===== src/rtl/mod_mul_vec.sv =====
// mod_mul_vec: LANES-wide, three-stage (a*b [+ c]) mod Q pipeline using Barrett reduction.
// Define MOD_MUL_VEC_TAG_EN to add tag_i/tag_o, a side-band tag that travels with each beat.
module mod_mul_vec #(
    parameter int W     = 12,
    parameter int Q     = 3329,
    parameter int LANES = 4,
    parameter int TAG_W = 8
) (
    input  logic               clk,
    input  logic               rst,
    input  logic               valid_i,
    output logic               ready_o,
    input  logic               mode_i,
    input  logic [LANES*W-1:0] a_i,
    input  logic [LANES*W-1:0] b_i,
    input  logic [LANES*W-1:0] c_i,
`ifdef MOD_MUL_VEC_TAG_EN
    input  logic [TAG_W-1:0]   tag_i,
`endif
    output logic               valid_o,
    input  logic               ready_i,
    output logic [LANES*W-1:0] result_o
`ifdef MOD_MUL_VEC_TAG_EN
    ,
    output logic [TAG_W-1:0]   tag_o
`endif
);

    localparam int K  = 2 * W + 2;
    localparam int SW = 2 * W + 1;

    localparam logic [K:0]    TWO_K  = {1'b1, {K{1'b0}}};
    localparam logic [K:0]    Q_WIDE = (K + 1)'(Q);
    localparam logic [K-1:0]  M      = K'(TWO_K / Q_WIDE);
    localparam logic [SW-1:0] Q_SW   = SW'(Q);

    generate
        if (longint'(Q) >= (64'd1 << W) || Q < 2 || LANES < 1 || TAG_W < 1) begin : g_bad_params
            $error("mod_mul_vec: illegal parameter set");
        end
    endgenerate

    logic v1_reg, v2_reg, v3_reg;
    logic stall;
    logic advance;

    // A single stall freezes every stage at once, so bubbles keep their slots.
    assign stall   = v3_reg && !ready_i;
    assign advance = !stall;
    assign ready_o = advance;
    assign valid_o = v3_reg;

    always_ff @(posedge clk or negedge rst) begin
        if (!rst) begin
            v1_reg <= 1'b0;
            v2_reg <= 1'b0;
            v3_reg <= 1'b0;
        end else if (advance) begin
            v1_reg <= valid_i;
            v2_reg <= v1_reg;
            v3_reg <= v2_reg;
        end
    end

    generate
        for (genvar gi = 0; gi < LANES; gi++) begin : g_lane
            logic [W-1:0]    a_c, b_c, c_c;
            logic [2*W-1:0]  p_reg;
            logic [W-1:0]    c_reg;
            logic [SW-1:0]   s_reg, qhat_reg;
            logic [W-1:0]    r_reg;
            logic [SW-1:0]   s_c, qhat_c, r0_c, r1_c, r2_c;

            assign a_c = a_i[gi*W +: W];
            assign b_c = b_i[gi*W +: W];
            assign c_c = c_i[gi*W +: W];

            // qhat never exceeds s/Q, so r0 is non-negative and stays below 2Q;
            // the product qhat*Q may wrap in SW bits but the difference is exact.
            always_comb begin
                s_c    = SW'(p_reg) + SW'(c_reg);
                qhat_c = SW'(({{K{1'b0}}, s_c} * {{SW{1'b0}}, M}) >> K);
                r0_c   = s_reg - qhat_reg * Q_SW;
                r1_c   = (r0_c >= Q_SW) ? r0_c - Q_SW : r0_c;
                r2_c   = (r1_c >= Q_SW) ? r1_c - Q_SW : r1_c;
            end

            always_ff @(posedge clk or negedge rst) begin
                if (!rst) begin
                    p_reg    <= '0;
                    c_reg    <= '0;
                    s_reg    <= '0;
                    qhat_reg <= '0;
                    r_reg    <= '0;
                end else if (advance) begin
                    p_reg    <= {{W{1'b0}}, a_c} * {{W{1'b0}}, b_c};
                    c_reg    <= mode_i ? c_c : '0;
                    s_reg    <= s_c;
                    qhat_reg <= qhat_c;
                    r_reg    <= W'(r2_c);
                end
            end

            assign result_o[gi*W +: W] = r_reg;
        end
    endgenerate

`ifdef MOD_MUL_VEC_TAG_EN
    logic [TAG_W-1:0] t1_reg, t2_reg, t3_reg;

    always_ff @(posedge clk or negedge rst) begin
        if (!rst) begin
            t1_reg <= '0;
            t2_reg <= '0;
            t3_reg <= '0;
        end else if (advance) begin
            t1_reg <= tag_i;
            t2_reg <= t1_reg;
            t3_reg <= t2_reg;
        end
    end

    assign tag_o = t3_reg;
`endif

endmodule


===== config.mk =====
export PLATFORM = ihp-sg13g2
export DESIGN_NAME = mod_mul_vec
export DESIGN_NICKNAME = d
export VERILOG_FILES = /design/src/rtl/mod_mul_vec.sv
export SDC_FILE = /design/constraint.sdc
export NUM_CORES = 2
export LEC_CHECK = 0
export ABC_AREA = 1
export BUFFER_PORTS_ARGS = -buffer_cell sg13g2_buf_4
export CAP_MARGIN = 20
export CORE_MARGIN = 17
export CORE_UTILIZATION = 55
export CTS_BUF_LIST = sg13g2_buf_8
export CTS_CLUSTER_DIAMETER = 40
export DETAILED_ROUTE_END_ITERATION = 12
export HOLD_SLACK_MARGIN = 0.05
export PLACE_DENSITY = 0.81
export SYNTH_ARGS = -nofsm -noshare
export SYNTH_HDL_FRONTEND = slang
export SYNTH_SLANG_ARGS = --single-unit

===== constraint.sdc =====
create_clock -name clk -period 4.3 [get_ports clk]
set_input_delay 0.645 -clock clk [delete_from_list [all_inputs] [get_ports clk]]
set_output_delay 0.645 -clock clk [all_outputs]
set_load 0.05 [all_outputs]

===== ihp-sg13g2_excerpts/config.mk =====
# From ihp-sg13g2/config.mk (excerpt)
# The design's config.mk overrides what is set with ?=.
export DONT_USE_CELLS += \
sg13g2_lgcp_1 \
sg13g2_sighold \
sg13g2_slgcp_1 \
sg13g2_dfrbp_2
export CORE_MARGIN ?= 17.5
export PLACE_DENSITY ?= 0.65
export MIN_ROUTING_LAYER    ?= Metal2
export MAX_ROUTING_LAYER    ?= Metal5

===== ihp-sg13g2_excerpts/tech.lef =====
# From ihp-sg13g2/lef/sg13g2_tech.lef (excerpt)
LAYER Metal2
  TYPE ROUTING ;
  DIRECTION VERTICAL ;
  PITCH 0.48 ;
  WIDTH 0.20 ;
END Metal2
LAYER Metal3
  TYPE ROUTING ;
  DIRECTION HORIZONTAL ;
  PITCH 0.42 ;
  WIDTH 0.20 ;
END Metal3
LAYER Metal4
  TYPE ROUTING ;
  DIRECTION VERTICAL ;
  PITCH 0.48 ;
  WIDTH 0.20 ;
END Metal4
LAYER Metal5
  TYPE ROUTING ;
  DIRECTION HORIZONTAL ;
  PITCH 0.42 ;
  WIDTH 0.20 ;
END Metal5
# From ihp-sg13g2/lef/sg13g2_stdcell.lef (excerpt)
SITE CoreSite
  CLASS CORE ;
  SIZE 0.48 BY 3.78 ;
END CoreSite

===== ihp-sg13g2_excerpts/setRC.tcl =====
# From ihp-sg13g2/setRC.tcl (excerpt)
# Resistance in kohm and capacitance in pF, per um of wire. Final timing uses extracted values instead.
set_layer_rc -layer Metal2 -resistance 2.53519E-03 -capacitance 1.69121E-04
set_layer_rc -layer Metal3 -resistance 1.54329E-03 -capacitance 1.82832E-04
set_layer_rc -layer Metal4 -resistance 6.31424E-04 -capacitance 1.66454E-04
set_layer_rc -layer Metal5 -resistance 6.84051E-04 -capacitance 8.57431E-05
set_wire_rc -signal -resistance 2.07259E-03 -capacitance 1.73072E-04
set_wire_rc -clock -resistance 2.48603E-03 -capacitance 1.44812E-04

===== ihp-sg13g2_excerpts/cells.lib =====
/* Parts of the Liberty data used for synthesis and timing (excerpt, values as in the source).
   Cells: for some kinds of gate, the type with the most total area after synthesis. It also covers
   part of the worst setup path after synthesis. Delay tables are given for some arcs of that path,
   cut to the rows and columns near its slews and loads. The other tables are samples, cut to their
   first index points. Other cells, attributes and tables are omitted. */
/* ihp-sg13g2/lib/sg13g2_stdcell_typ_1p20V_25C.lib */
library (sg13g2_stdcell_typ_1p20V_25C) {
  delay_model : table_lookup;
  capacitive_load_unit (1,pf);
  leakage_power_unit : "1pW";
  time_unit : "1ns";
  voltage_unit : "1V";
  input_threshold_pct_fall : 50;
  input_threshold_pct_rise : 50;
  nom_temperature : 25;
  nom_voltage : 1.2;
  output_threshold_pct_fall : 50;
  output_threshold_pct_rise : 50;
  slew_lower_threshold_pct_fall : 20;
  slew_lower_threshold_pct_rise : 20;
  slew_upper_threshold_pct_fall : 80;
  slew_upper_threshold_pct_rise : 80;
  operating_conditions (sg13g2_stdcell_typ_1p20V_25C) {
    process : 1;
    temperature : 25;
    voltage : 1.2;
  }
  power_lut_template (POWER_7x7ds1) {
    variable_1 : input_transition_time;
    variable_2 : total_output_net_capacitance;
  }
  lu_table_template (TIMING_DELAY_7x7ds1) {
    variable_1 : input_net_transition;
    variable_2 : total_output_net_capacitance;
  }
  cell (sg13g2_a21oi_1) {
    area : 9.072;
    cell_leakage_power : 114.477;
    pin (Y) {
      direction : "output";
      function : "!((A1*A2)+B1)";
    }
    pin (A1) {
      direction : "input";
      capacitance : 0.00301392;
    }
    pin (A2) {
      direction : "input";
      capacitance : 0.00304949;
    }
    pin (B1) {
      direction : "input";
      capacitance : 0.00287829;
    }
  }
  cell (sg13g2_and3_1) {
    area : 12.7008;
    pin (X) {
      direction : "output";
      function : "(A*B*C)";
      timing () {
        related_pin : "A";
        timing_sense : positive_unate;
        timing_type : combinational;
        cell_rise (TIMING_DELAY_7x7ds1) {
          index_1 ("0.0186, 0.0966");
          index_2 ("0.001, 0.0234");
          values ( \
            "0.0899004, 0.165508", \
            "0.1217, 0.197818" \
          );
        }
      }
    }
    pin (A) {
      direction : "input";
      capacitance : 0.00253572;
    }
    pin (B) {
      direction : "input";
      capacitance : 0.00251441;
    }
    pin (C) {
      direction : "input";
      capacitance : 0.00252248;
    }
  }
  cell (sg13g2_dfrbpq_1) {
    area : 48.9888;
    cell_leakage_power : 510.516;
    pin (Q) {
      direction : "output";
      function : "IQ";
    }
    pin (CLK) {
      direction : "input";
      capacitance : 0.00276968;
    }
    pin (D) {
      direction : "input";
      capacitance : 0.00141962;
    }
    pin (RESET_B) {
      direction : "input";
      capacitance : 0.00508666;
    }
    ff (IQ,IQN) {
      clear : "RESET_B'";
      clocked_on : "CLK";
      next_state : "D";
    }
  }
  cell (sg13g2_nand2_1) {
    area : 7.2576;
    cell_leakage_power : 81.2456;
    pin (Y) {
      direction : "output";
      function : "!(A*B)";
      internal_power () {
        related_pin : "B";
        rise_power (POWER_7x7ds1) {
          index_1 ("0.0186, 0.0966");
          index_2 ("0.001, 0.0234, 0.039");
          values ( \
            "0.00191815, 0.00206323, 0.00203896", \
            "0.00176814, 0.00192937, 0.00193448" \
          );
        }
      }
    }
    pin (A) {
      direction : "input";
      capacitance : 0.00288593;
    }
    pin (B) {
      direction : "input";
      capacitance : 0.00297812;
    }
  }
  cell (sg13g2_nand2_2) {
    area : 10.8864;
    pin (Y) {
      direction : "output";
      function : "!(A*B)";
      timing () {
        related_pin : "B";
        timing_sense : negative_unate;
        timing_type : combinational;
        cell_fall (TIMING_DELAY_7x7ds1) {
          index_1 ("0.0186, 0.0966, 0.174");
          index_2 ("0.001, 0.0468");
          values ( \
            "0.0335398, 0.133185", \
            "0.0573555, 0.170153", \
            "0.0707263, 0.201703" \
          );
        }
      }
    }
    pin (A) {
      direction : "input";
      capacitance : 0.00559162;
    }
    pin (B) {
      direction : "input";
      capacitance : 0.00571313;
    }
  }
  cell (sg13g2_nor2_1) {
    area : 7.2576;
    cell_leakage_power : 82.9235;
    pin (Y) {
      direction : "output";
      function : "!(A+B)";
    }
    pin (A) {
      direction : "input";
      capacitance : 0.00304068;
    }
    pin (B) {
      direction : "input";
      capacitance : 0.00291906;
    }
  }
  cell (sg13g2_nor2b_2) {
    area : 12.7008;
    pin (Y) {
      direction : "output";
      function : "!(A+!B_N)";
      timing () {
        related_pin : "B_N";
        timing_sense : positive_unate;
        timing_type : combinational;
        cell_rise (TIMING_DELAY_7x7ds1) {
          index_1 ("0.0186, 0.0966");
          index_2 ("0.001, 0.0468, 0.078");
          values ( \
            "0.0785573, 0.213982, 0.30378", \
            "0.116584, 0.252127, 0.34221" \
          );
        }
      }
    }
    pin (A) {
      direction : "input";
      capacitance : 0.00567165;
    }
    pin (B_N) {
      direction : "input";
      capacitance : 0.00268047;
    }
  }
  cell (sg13g2_o21ai_1) {
    area : 9.072;
    pin (Y) {
      direction : "output";
      function : "!((A1+A2)*B1)";
      timing () {
        related_pin : "A1";
        timing_sense : negative_unate;
        timing_type : combinational;
        cell_rise (TIMING_DELAY_7x7ds1) {
          index_1 ("0.0186, 0.0966");
          index_2 ("0.001, 0.0234");
          values ( \
            "0.0668415, 0.223627", \
            "0.0953483, 0.256032" \
          );
        }
      }
    }
    pin (A1) {
      direction : "input";
      capacitance : 0.00337155;
    }
    pin (A2) {
      direction : "input";
      capacitance : 0.0033406;
    }
    pin (B1) {
      direction : "input";
      capacitance : 0.00320963;
    }
  }
  cell (sg13g2_xnor2_1) {
    area : 14.5152;
    cell_leakage_power : 194.767;
    pin (Y) {
      direction : "output";
      function : "!(A^B)";
      internal_power () {
        related_pin : "B";
        rise_power (POWER_7x7ds1) {
          index_1 ("0.0186, 0.0966");
          index_2 ("0.001, 0.0234, 0.039");
          values ( \
            "0.00795466, 0.0079216, 0.00774113", \
            "0.00761747, 0.00777512, 0.00773681" \
          );
        }
      }
    }
    pin (A) {
      direction : "input";
      capacitance : 0.00562179;
    }
    pin (B) {
      direction : "input";
      capacitance : 0.00508831;
    }
  }
}

Use of the excerpt's cells after synthesis
{"lib_cell": "nand2_1", "n": 3027, "area_um2": 21968.8}
{"lib_cell": "xnor2_1", "n": 1426, "area_um2": 20698.7}
{"lib_cell": "dfrbpq_1", "n": 347, "area_um2": 16999.1}
{"lib_cell": "nor2_1", "n": 1383, "area_um2": 10037.3}
{"lib_cell": "a21oi_1", "n": 1025, "area_um2": 9298.8}
{"lib_cell": "nand2_2", "n": 451, "area_um2": 4909.8}
{"lib_cell": "o21ai_1", "n": 406, "area_um2": 3683.2}
{"lib_cell": "nor2b_2", "n": 12, "area_um2": 152.4}
{"lib_cell": "and3_1", "n": 5, "area_um2": 63.5}
{"lib_cell": "other types (31)", "n": 6563, "area_um2": 62183.3}
{"lib_cell": "total", "n": 14645, "area_um2": 149994.9}

Slew, load and delay along the worst setup path after synthesis
No wires, ideal clock.
{"block": "synth_path_start", "path_type": "register to register", "launch_clock_arrival_ns": 0.0000}
{"lib_cell": "dfrbpq_1", "pins": "CLK->Q", "edges": "rise->rise", "input_transition_ns": 0.0000, "load_cap_pF": 0.0141, "cell_delay_ns": 0.1854}
{"lib_cell": "nand2_2", "pins": "B->Y", "edges": "rise->fall", "input_transition_ns": 0.0674, "load_cap_pF": 0.0089, "cell_delay_ns": 0.0670}
{"lib_cell": "o21ai_1", "pins": "A1->Y", "edges": "fall->rise", "input_transition_ns": 0.0472, "load_cap_pF": 0.0080, "cell_delay_ns": 0.1269}
{"lib_cell": "nand2_2", "pins": "A->Y", "edges": "rise->fall", "input_transition_ns": 0.1163, "load_cap_pF": 0.0084, "cell_delay_ns": 0.0721}
{"lib_cell": "nand2_2", "pins": "A->Y", "edges": "fall->rise", "input_transition_ns": 0.0537, "load_cap_pF": 0.0109, "cell_delay_ns": 0.0455}
{"lib_cell": "nand2_2", "pins": "A->Y", "edges": "rise->fall", "input_transition_ns": 0.0410, "load_cap_pF": 0.0055, "cell_delay_ns": 0.0442}
{"lib_cell": "nand2_2", "pins": "A->Y", "edges": "fall->rise", "input_transition_ns": 0.0407, "load_cap_pF": 0.0080, "cell_delay_ns": 0.0369}
{"lib_cell": "nand2_2", "pins": "A->Y", "edges": "rise->fall", "input_transition_ns": 0.0355, "load_cap_pF": 0.0114, "cell_delay_ns": 0.0561}
{"lib_cell": "nand3_1", "pins": "A->Y", "edges": "fall->rise", "input_transition_ns": 0.0534, "load_cap_pF": 0.0056, "cell_delay_ns": 0.0511}
{"lib_cell": "nand3_1", "pins": "A->Y", "edges": "rise->fall", "input_transition_ns": 0.0513, "load_cap_pF": 0.0036, "cell_delay_ns": 0.0706}
{"lib_cell": "buf_4", "pins": "A->X", "edges": "fall->fall", "input_transition_ns": 0.0604, "load_cap_pF": 0.0114, "cell_delay_ns": 0.0897}
{"lib_cell": "nand3_1", "pins": "A->Y", "edges": "fall->rise", "input_transition_ns": 0.0254, "load_cap_pF": 0.0087, "cell_delay_ns": 0.0502}
{"lib_cell": "[38 not listed]"}
{"lib_cell": "nor2b_2", "pins": "B_N->Y", "edges": "rise->rise", "input_transition_ns": 0.0351, "load_cap_pF": 0.0111, "cell_delay_ns": 0.1165}
{"lib_cell": "and3_1", "pins": "A->X", "edges": "rise->rise", "input_transition_ns": 0.0677, "load_cap_pF": 0.0060, "cell_delay_ns": 0.1267}
{"lib_cell": "nand2_2", "pins": "B->Y", "edges": "rise->fall", "input_transition_ns": 0.0442, "load_cap_pF": 0.0055, "cell_delay_ns": 0.0516}
{"lib_cell": "nand2_2", "pins": "A->Y", "edges": "fall->rise", "input_transition_ns": 0.0312, "load_cap_pF": 0.0108, "cell_delay_ns": 0.0384}
{"lib_cell": "nand2_2", "pins": "A->Y", "edges": "rise->fall", "input_transition_ns": 0.0417, "load_cap_pF": 0.0055, "cell_delay_ns": 0.0444}
{"lib_cell": "nand2_2", "pins": "A->Y", "edges": "fall->rise", "input_transition_ns": 0.0342, "load_cap_pF": 0.0138, "cell_delay_ns": 0.0440}
{"lib_cell": "nand2_2", "pins": "A->Y", "edges": "rise->fall", "input_transition_ns": 0.0476, "load_cap_pF": 0.0083, "cell_delay_ns": 0.0529}
{"lib_cell": "nand2_2", "pins": "A->Y", "edges": "fall->rise", "input_transition_ns": 0.0422, "load_cap_pF": 0.0143, "cell_delay_ns": 0.0474}
{"lib_cell": "nand2_2", "pins": "A->Y", "edges": "rise->fall", "input_transition_ns": 0.0558, "load_cap_pF": 0.0083, "cell_delay_ns": 0.0555}
{"lib_cell": "nand3_1", "pins": "A->Y", "edges": "fall->rise", "input_transition_ns": 0.0445, "load_cap_pF": 0.0031, "cell_delay_ns": 0.0401}
{"lib_cell": "nand3_1", "pins": "B->Y", "edges": "rise->fall", "input_transition_ns": 0.0473, "load_cap_pF": 0.0055, "cell_delay_ns": 0.0907}
{"lib_cell": "nand2_2", "pins": "A->Y", "edges": "fall->rise", "input_transition_ns": 0.0722, "load_cap_pF": 0.0014, "cell_delay_ns": 0.0339}
{"block": "synth_capture", "t_arrival_ns": 4.2979, "t_required_ns": 4.1829, "setup_slack_ns": -0.1150}

==> flow_metrics.py <==
metrics = {
    "logic_synthesis": {
        "syn_area_um2": 150000,
        "synth_cells": 14645,
        "synth-xor-area-share": 0.230,
        "ys_seq_area_frac": 0.113,
        "yosys.area_share.simple": 0.409,
        "synth_nets": 14794,
        "synth-warning-count": 1,
        "ys_types": 40,
        "synth_compound_area_frac": 0.111,
        "syn_area_per_cell_um2": 10.2,
        "synth-seq-cells": 347,
        "synth_comb_area_leader": "simple AND/OR/NAND/NOR gates",
        "yosys-mux-area-fraction": 0.000121,
    },
    "sta": {
        "post-route-period-util": 1.13,
        "final_hold_viol_count": 0,
        "max_freq_mhz": 206,
        "skew_ns": 0.0280,
        "setup_viol": 99,
        "drv_fanout": 1,
        "post-route-min-period_ns": 4.85,
        "rsz0062_at_grt": "yes",
        "tightest_slew_ns": 0.481,
        "maxSlewHeadroom": 0.808,
        "layout_setup_ws_ns": -0.554,
        "drv_slew": 0,
    },
    "placed_design": {
        "dpl.cell_count": 15900,
        "port_buffers": 198,
        "dpl_cell_area_um2": 158000,
        "gp_congestion": 0.518,
        "hpwl_um": 252000,
    },
    "die": {
        "rows": 137,
        "ios": 199,
        "die_area_um2": 309000,
        "tapcell.inserted": 0,
        "die_w_um": 556,
        "dieHeight_um": 556,
        "initial_utilization": 0.555,
        "core_region_area_um2": 270000,
    },
    "worst_setup_path": {
        "reg2regPathDepth": 52,
        "cp_slowest_cell": "dfrbpq_1",
        "worst_setup_path_endpoint": "g_lane[2].qhat_reg[7]",
        "cp-startpoint": "g_lane[2].p_reg[1]",
        "reg2reg_setup_slack_ns": -0.55,
        "required_ns": 4.57,
        "critPathMaxFanout": 5,
        "r2r_start": "g_lane[2].p_reg[1]",
        "crit_path_start_kind": "register",
        "cp_data_arrival_time_ns": 5.13,
        "cp_slowest_stage_delay_ns": 0.18,
        "worstSetupEndpointType": "register",
        "crit_type": "register to register",
        "r2r_end": "g_lane[2].qhat_reg[7]",
        "cpMostUsedCell": "nand2_2",
    },
    "detailed_routing": {
        "dr.pass1.iters": 5,
        "drt-initial-drc-count": 5137,
        "drc": 0,
        "viasPerCell": 5.46,
        "vias": 92140,
        "drt-total-wl_um": 314000,
        "detail-route-antenna-nets": 0,
        "wl_per_cell_um": 18.6,
        "metal4RoutedLength_um": 22200,
        "wl_metal2_um": 164000,
        "dr_wl_metal3_um": 127000,
    },
    "grt": {
        "first_global_vias": 85102,
        "grtUsageTotal": 0.123,
        "grt_start_max_net_pins": 17,
        "busiest_layer": "Metal2",
        "grtUsagemetal3": 0.191,
        "overflow": 0,
        "metal2_usage": 0.307,
        "grt_pass1_wl_um": 492000,
        "grt.metal4_usage": 0.00607,
        "grt_antenna_before_repair": 5,
    },
    "layout": {
        "seqCellArea_um2": 17000,
        "layoutNonFillerInstCount": 16877,
        "syn2layout_area_growth_pct": 12.9,
        "fill_cells": 15095,
        "multi_input_area_um2": 114000,
        "fin_area_um2": 169000,
        "layout-drive-gt1-share": 0.105,
        "antenna_cells": 0,
        "nets": 16966,
        "largest_register_ffs": 100,
    },
    "run": {
        "maxCapViolations": 0,
    },
    "clock_network": {
        "cts.clk_slew.worst_paths_ns": 0.03,
        "h-tree-depth": 4,
        "numCtsBuffers": 86,
        "ctsHoldBuffers": 0,
        "cts_tree": "done",
        "clk_path_buf_depth": 3,
        "cts-root-buf": "buf_8",
        "clk_latency_ns": 0.42,
        "cts.sinks": 347,
    },
    "status": {
        "violations": "max-fanout violations, negative setup slack",
        "status": "finished with violations",
    },
    "min_path": {
        "hold_path.class": "register to register",
    },
}
==> worst min-delay path by stage <==
stage	slack, ns	start	cells after the start	end
2_1_floorplan	0.27	v2_reg	2	valid_o
3_3_place_gp	0.27	v2_reg	2	valid_o
3_5_place_dp	0.28	v2_reg	2	valid_o
4_1_cts	0.28	v2_reg	2	valid_o
5_1_grt	0.30	c_i[32]	3	g_lane[2].c_reg[8]
6_report	0.29	v2_reg	2	valid_o
==> metrics by stage <==
stage                      util  hold slack (ns)  TNS (ns)  worst slack, ns
final                     0.627            0.289    -26.51           -0.554
after global routing      0.627            0.296    -66.43            -1.00
after CTS                 0.614            0.284     -8.62           -0.343
after detailed placement  0.584            0.276    -15.04           -0.352
after global placement    0.584            0.271     -4.32           -0.226
after floorplan               -            0.266    -0.314          -0.0762
==> logic make-up (layout without fill, tap and decap cells) <==
| group | after synthesis | count (layout) |
|---|---|---|
| buffers and inverters | 2737 | 4969 |
| muxes | 1 | 1 |
| AOI/OAI and AO/OA | 1722 | 1722 |
| xor gates and xnor gates | 2373 | 2373 |
| and+or+nand+nor | 7465 | 7465 |
| DFF | 347 | 347 |
==> layout by cell type (no fill, tap or decap), drive strengths merged, types with 37 or more instances in the layout <==
cell type  count
or2           74
nand4         37
nor2b        382
nand3       1099
a22oi         90
xnor2       1426
inv         1831
and2         265
buf         3138
a21o         151
nor2        1440
nor3          70
nand3b        97
dfrbpq       347
nand2b       504
xor2         947
a21oi       1069
o21ai        406
nand2       3478
==> what timing repair did <==
action	CTS	global route
setup buffers	600	328
pin swaps	342	547
setup endpoints to repair	97	100
gates cloned	0	0
gates resized for setup	260	362
==> Yosys cell counts, drive strengths merged <==
cell,count,area share
a221oi,6,0.00058
nand2b,504,0.032
a21oi,1069,0.066
nor2,1440,0.071
and3,5,0.00042
nand3b,97,0.0082
a21o,151,0.013
xor2,947,0.092
nor2b,382,0.023
nor3,70,0.0047
o21ai,406,0.025
xnor2,1426,0.14
nor4,14,0.0012
or2,74,0.0045
inv,1788,0.068
dfrbpq,347,0.11
mux2,1,0.00012
and2,265,0.016
buf,949,0.069
a22oi,90,0.0065
nand3,1099,0.066
nand4,37,0.0027
nand2,3478,0.18
==> metal layers <==
metal / share of wire / vias to the layer above
Metal1: - / 49521
Metal2: 0.52 / 39458
Metal3: 0.41 / 3143
Metal4: 0.071 / 18
Metal5: 0.00056 / -
==> worst max-delay path: cells and delay by family, from the launching register on <==
| family | cells | cell delay, ns |
|---|---|---|
| buf+inv | 7 | 0.68 |
| compound gates | 3 | 0.27 |
| xor+xnor | 5 | 0.71 |
| flops | 1 | 0.18 |
| simple gates | 37 | 2.88 |
==> layout make-up <==
class,count,area share
timing repair buffer,3033,0.147
clock buffer,105,0.0146
clock inverter,43,0.00227
sequential,347,0.101
multi-input combinational,11561,0.675
inverter,1788,0.0604
Power is not shown: default switching activity piles up to over one toggle a cycle in this logic, so the estimate is an artifact.
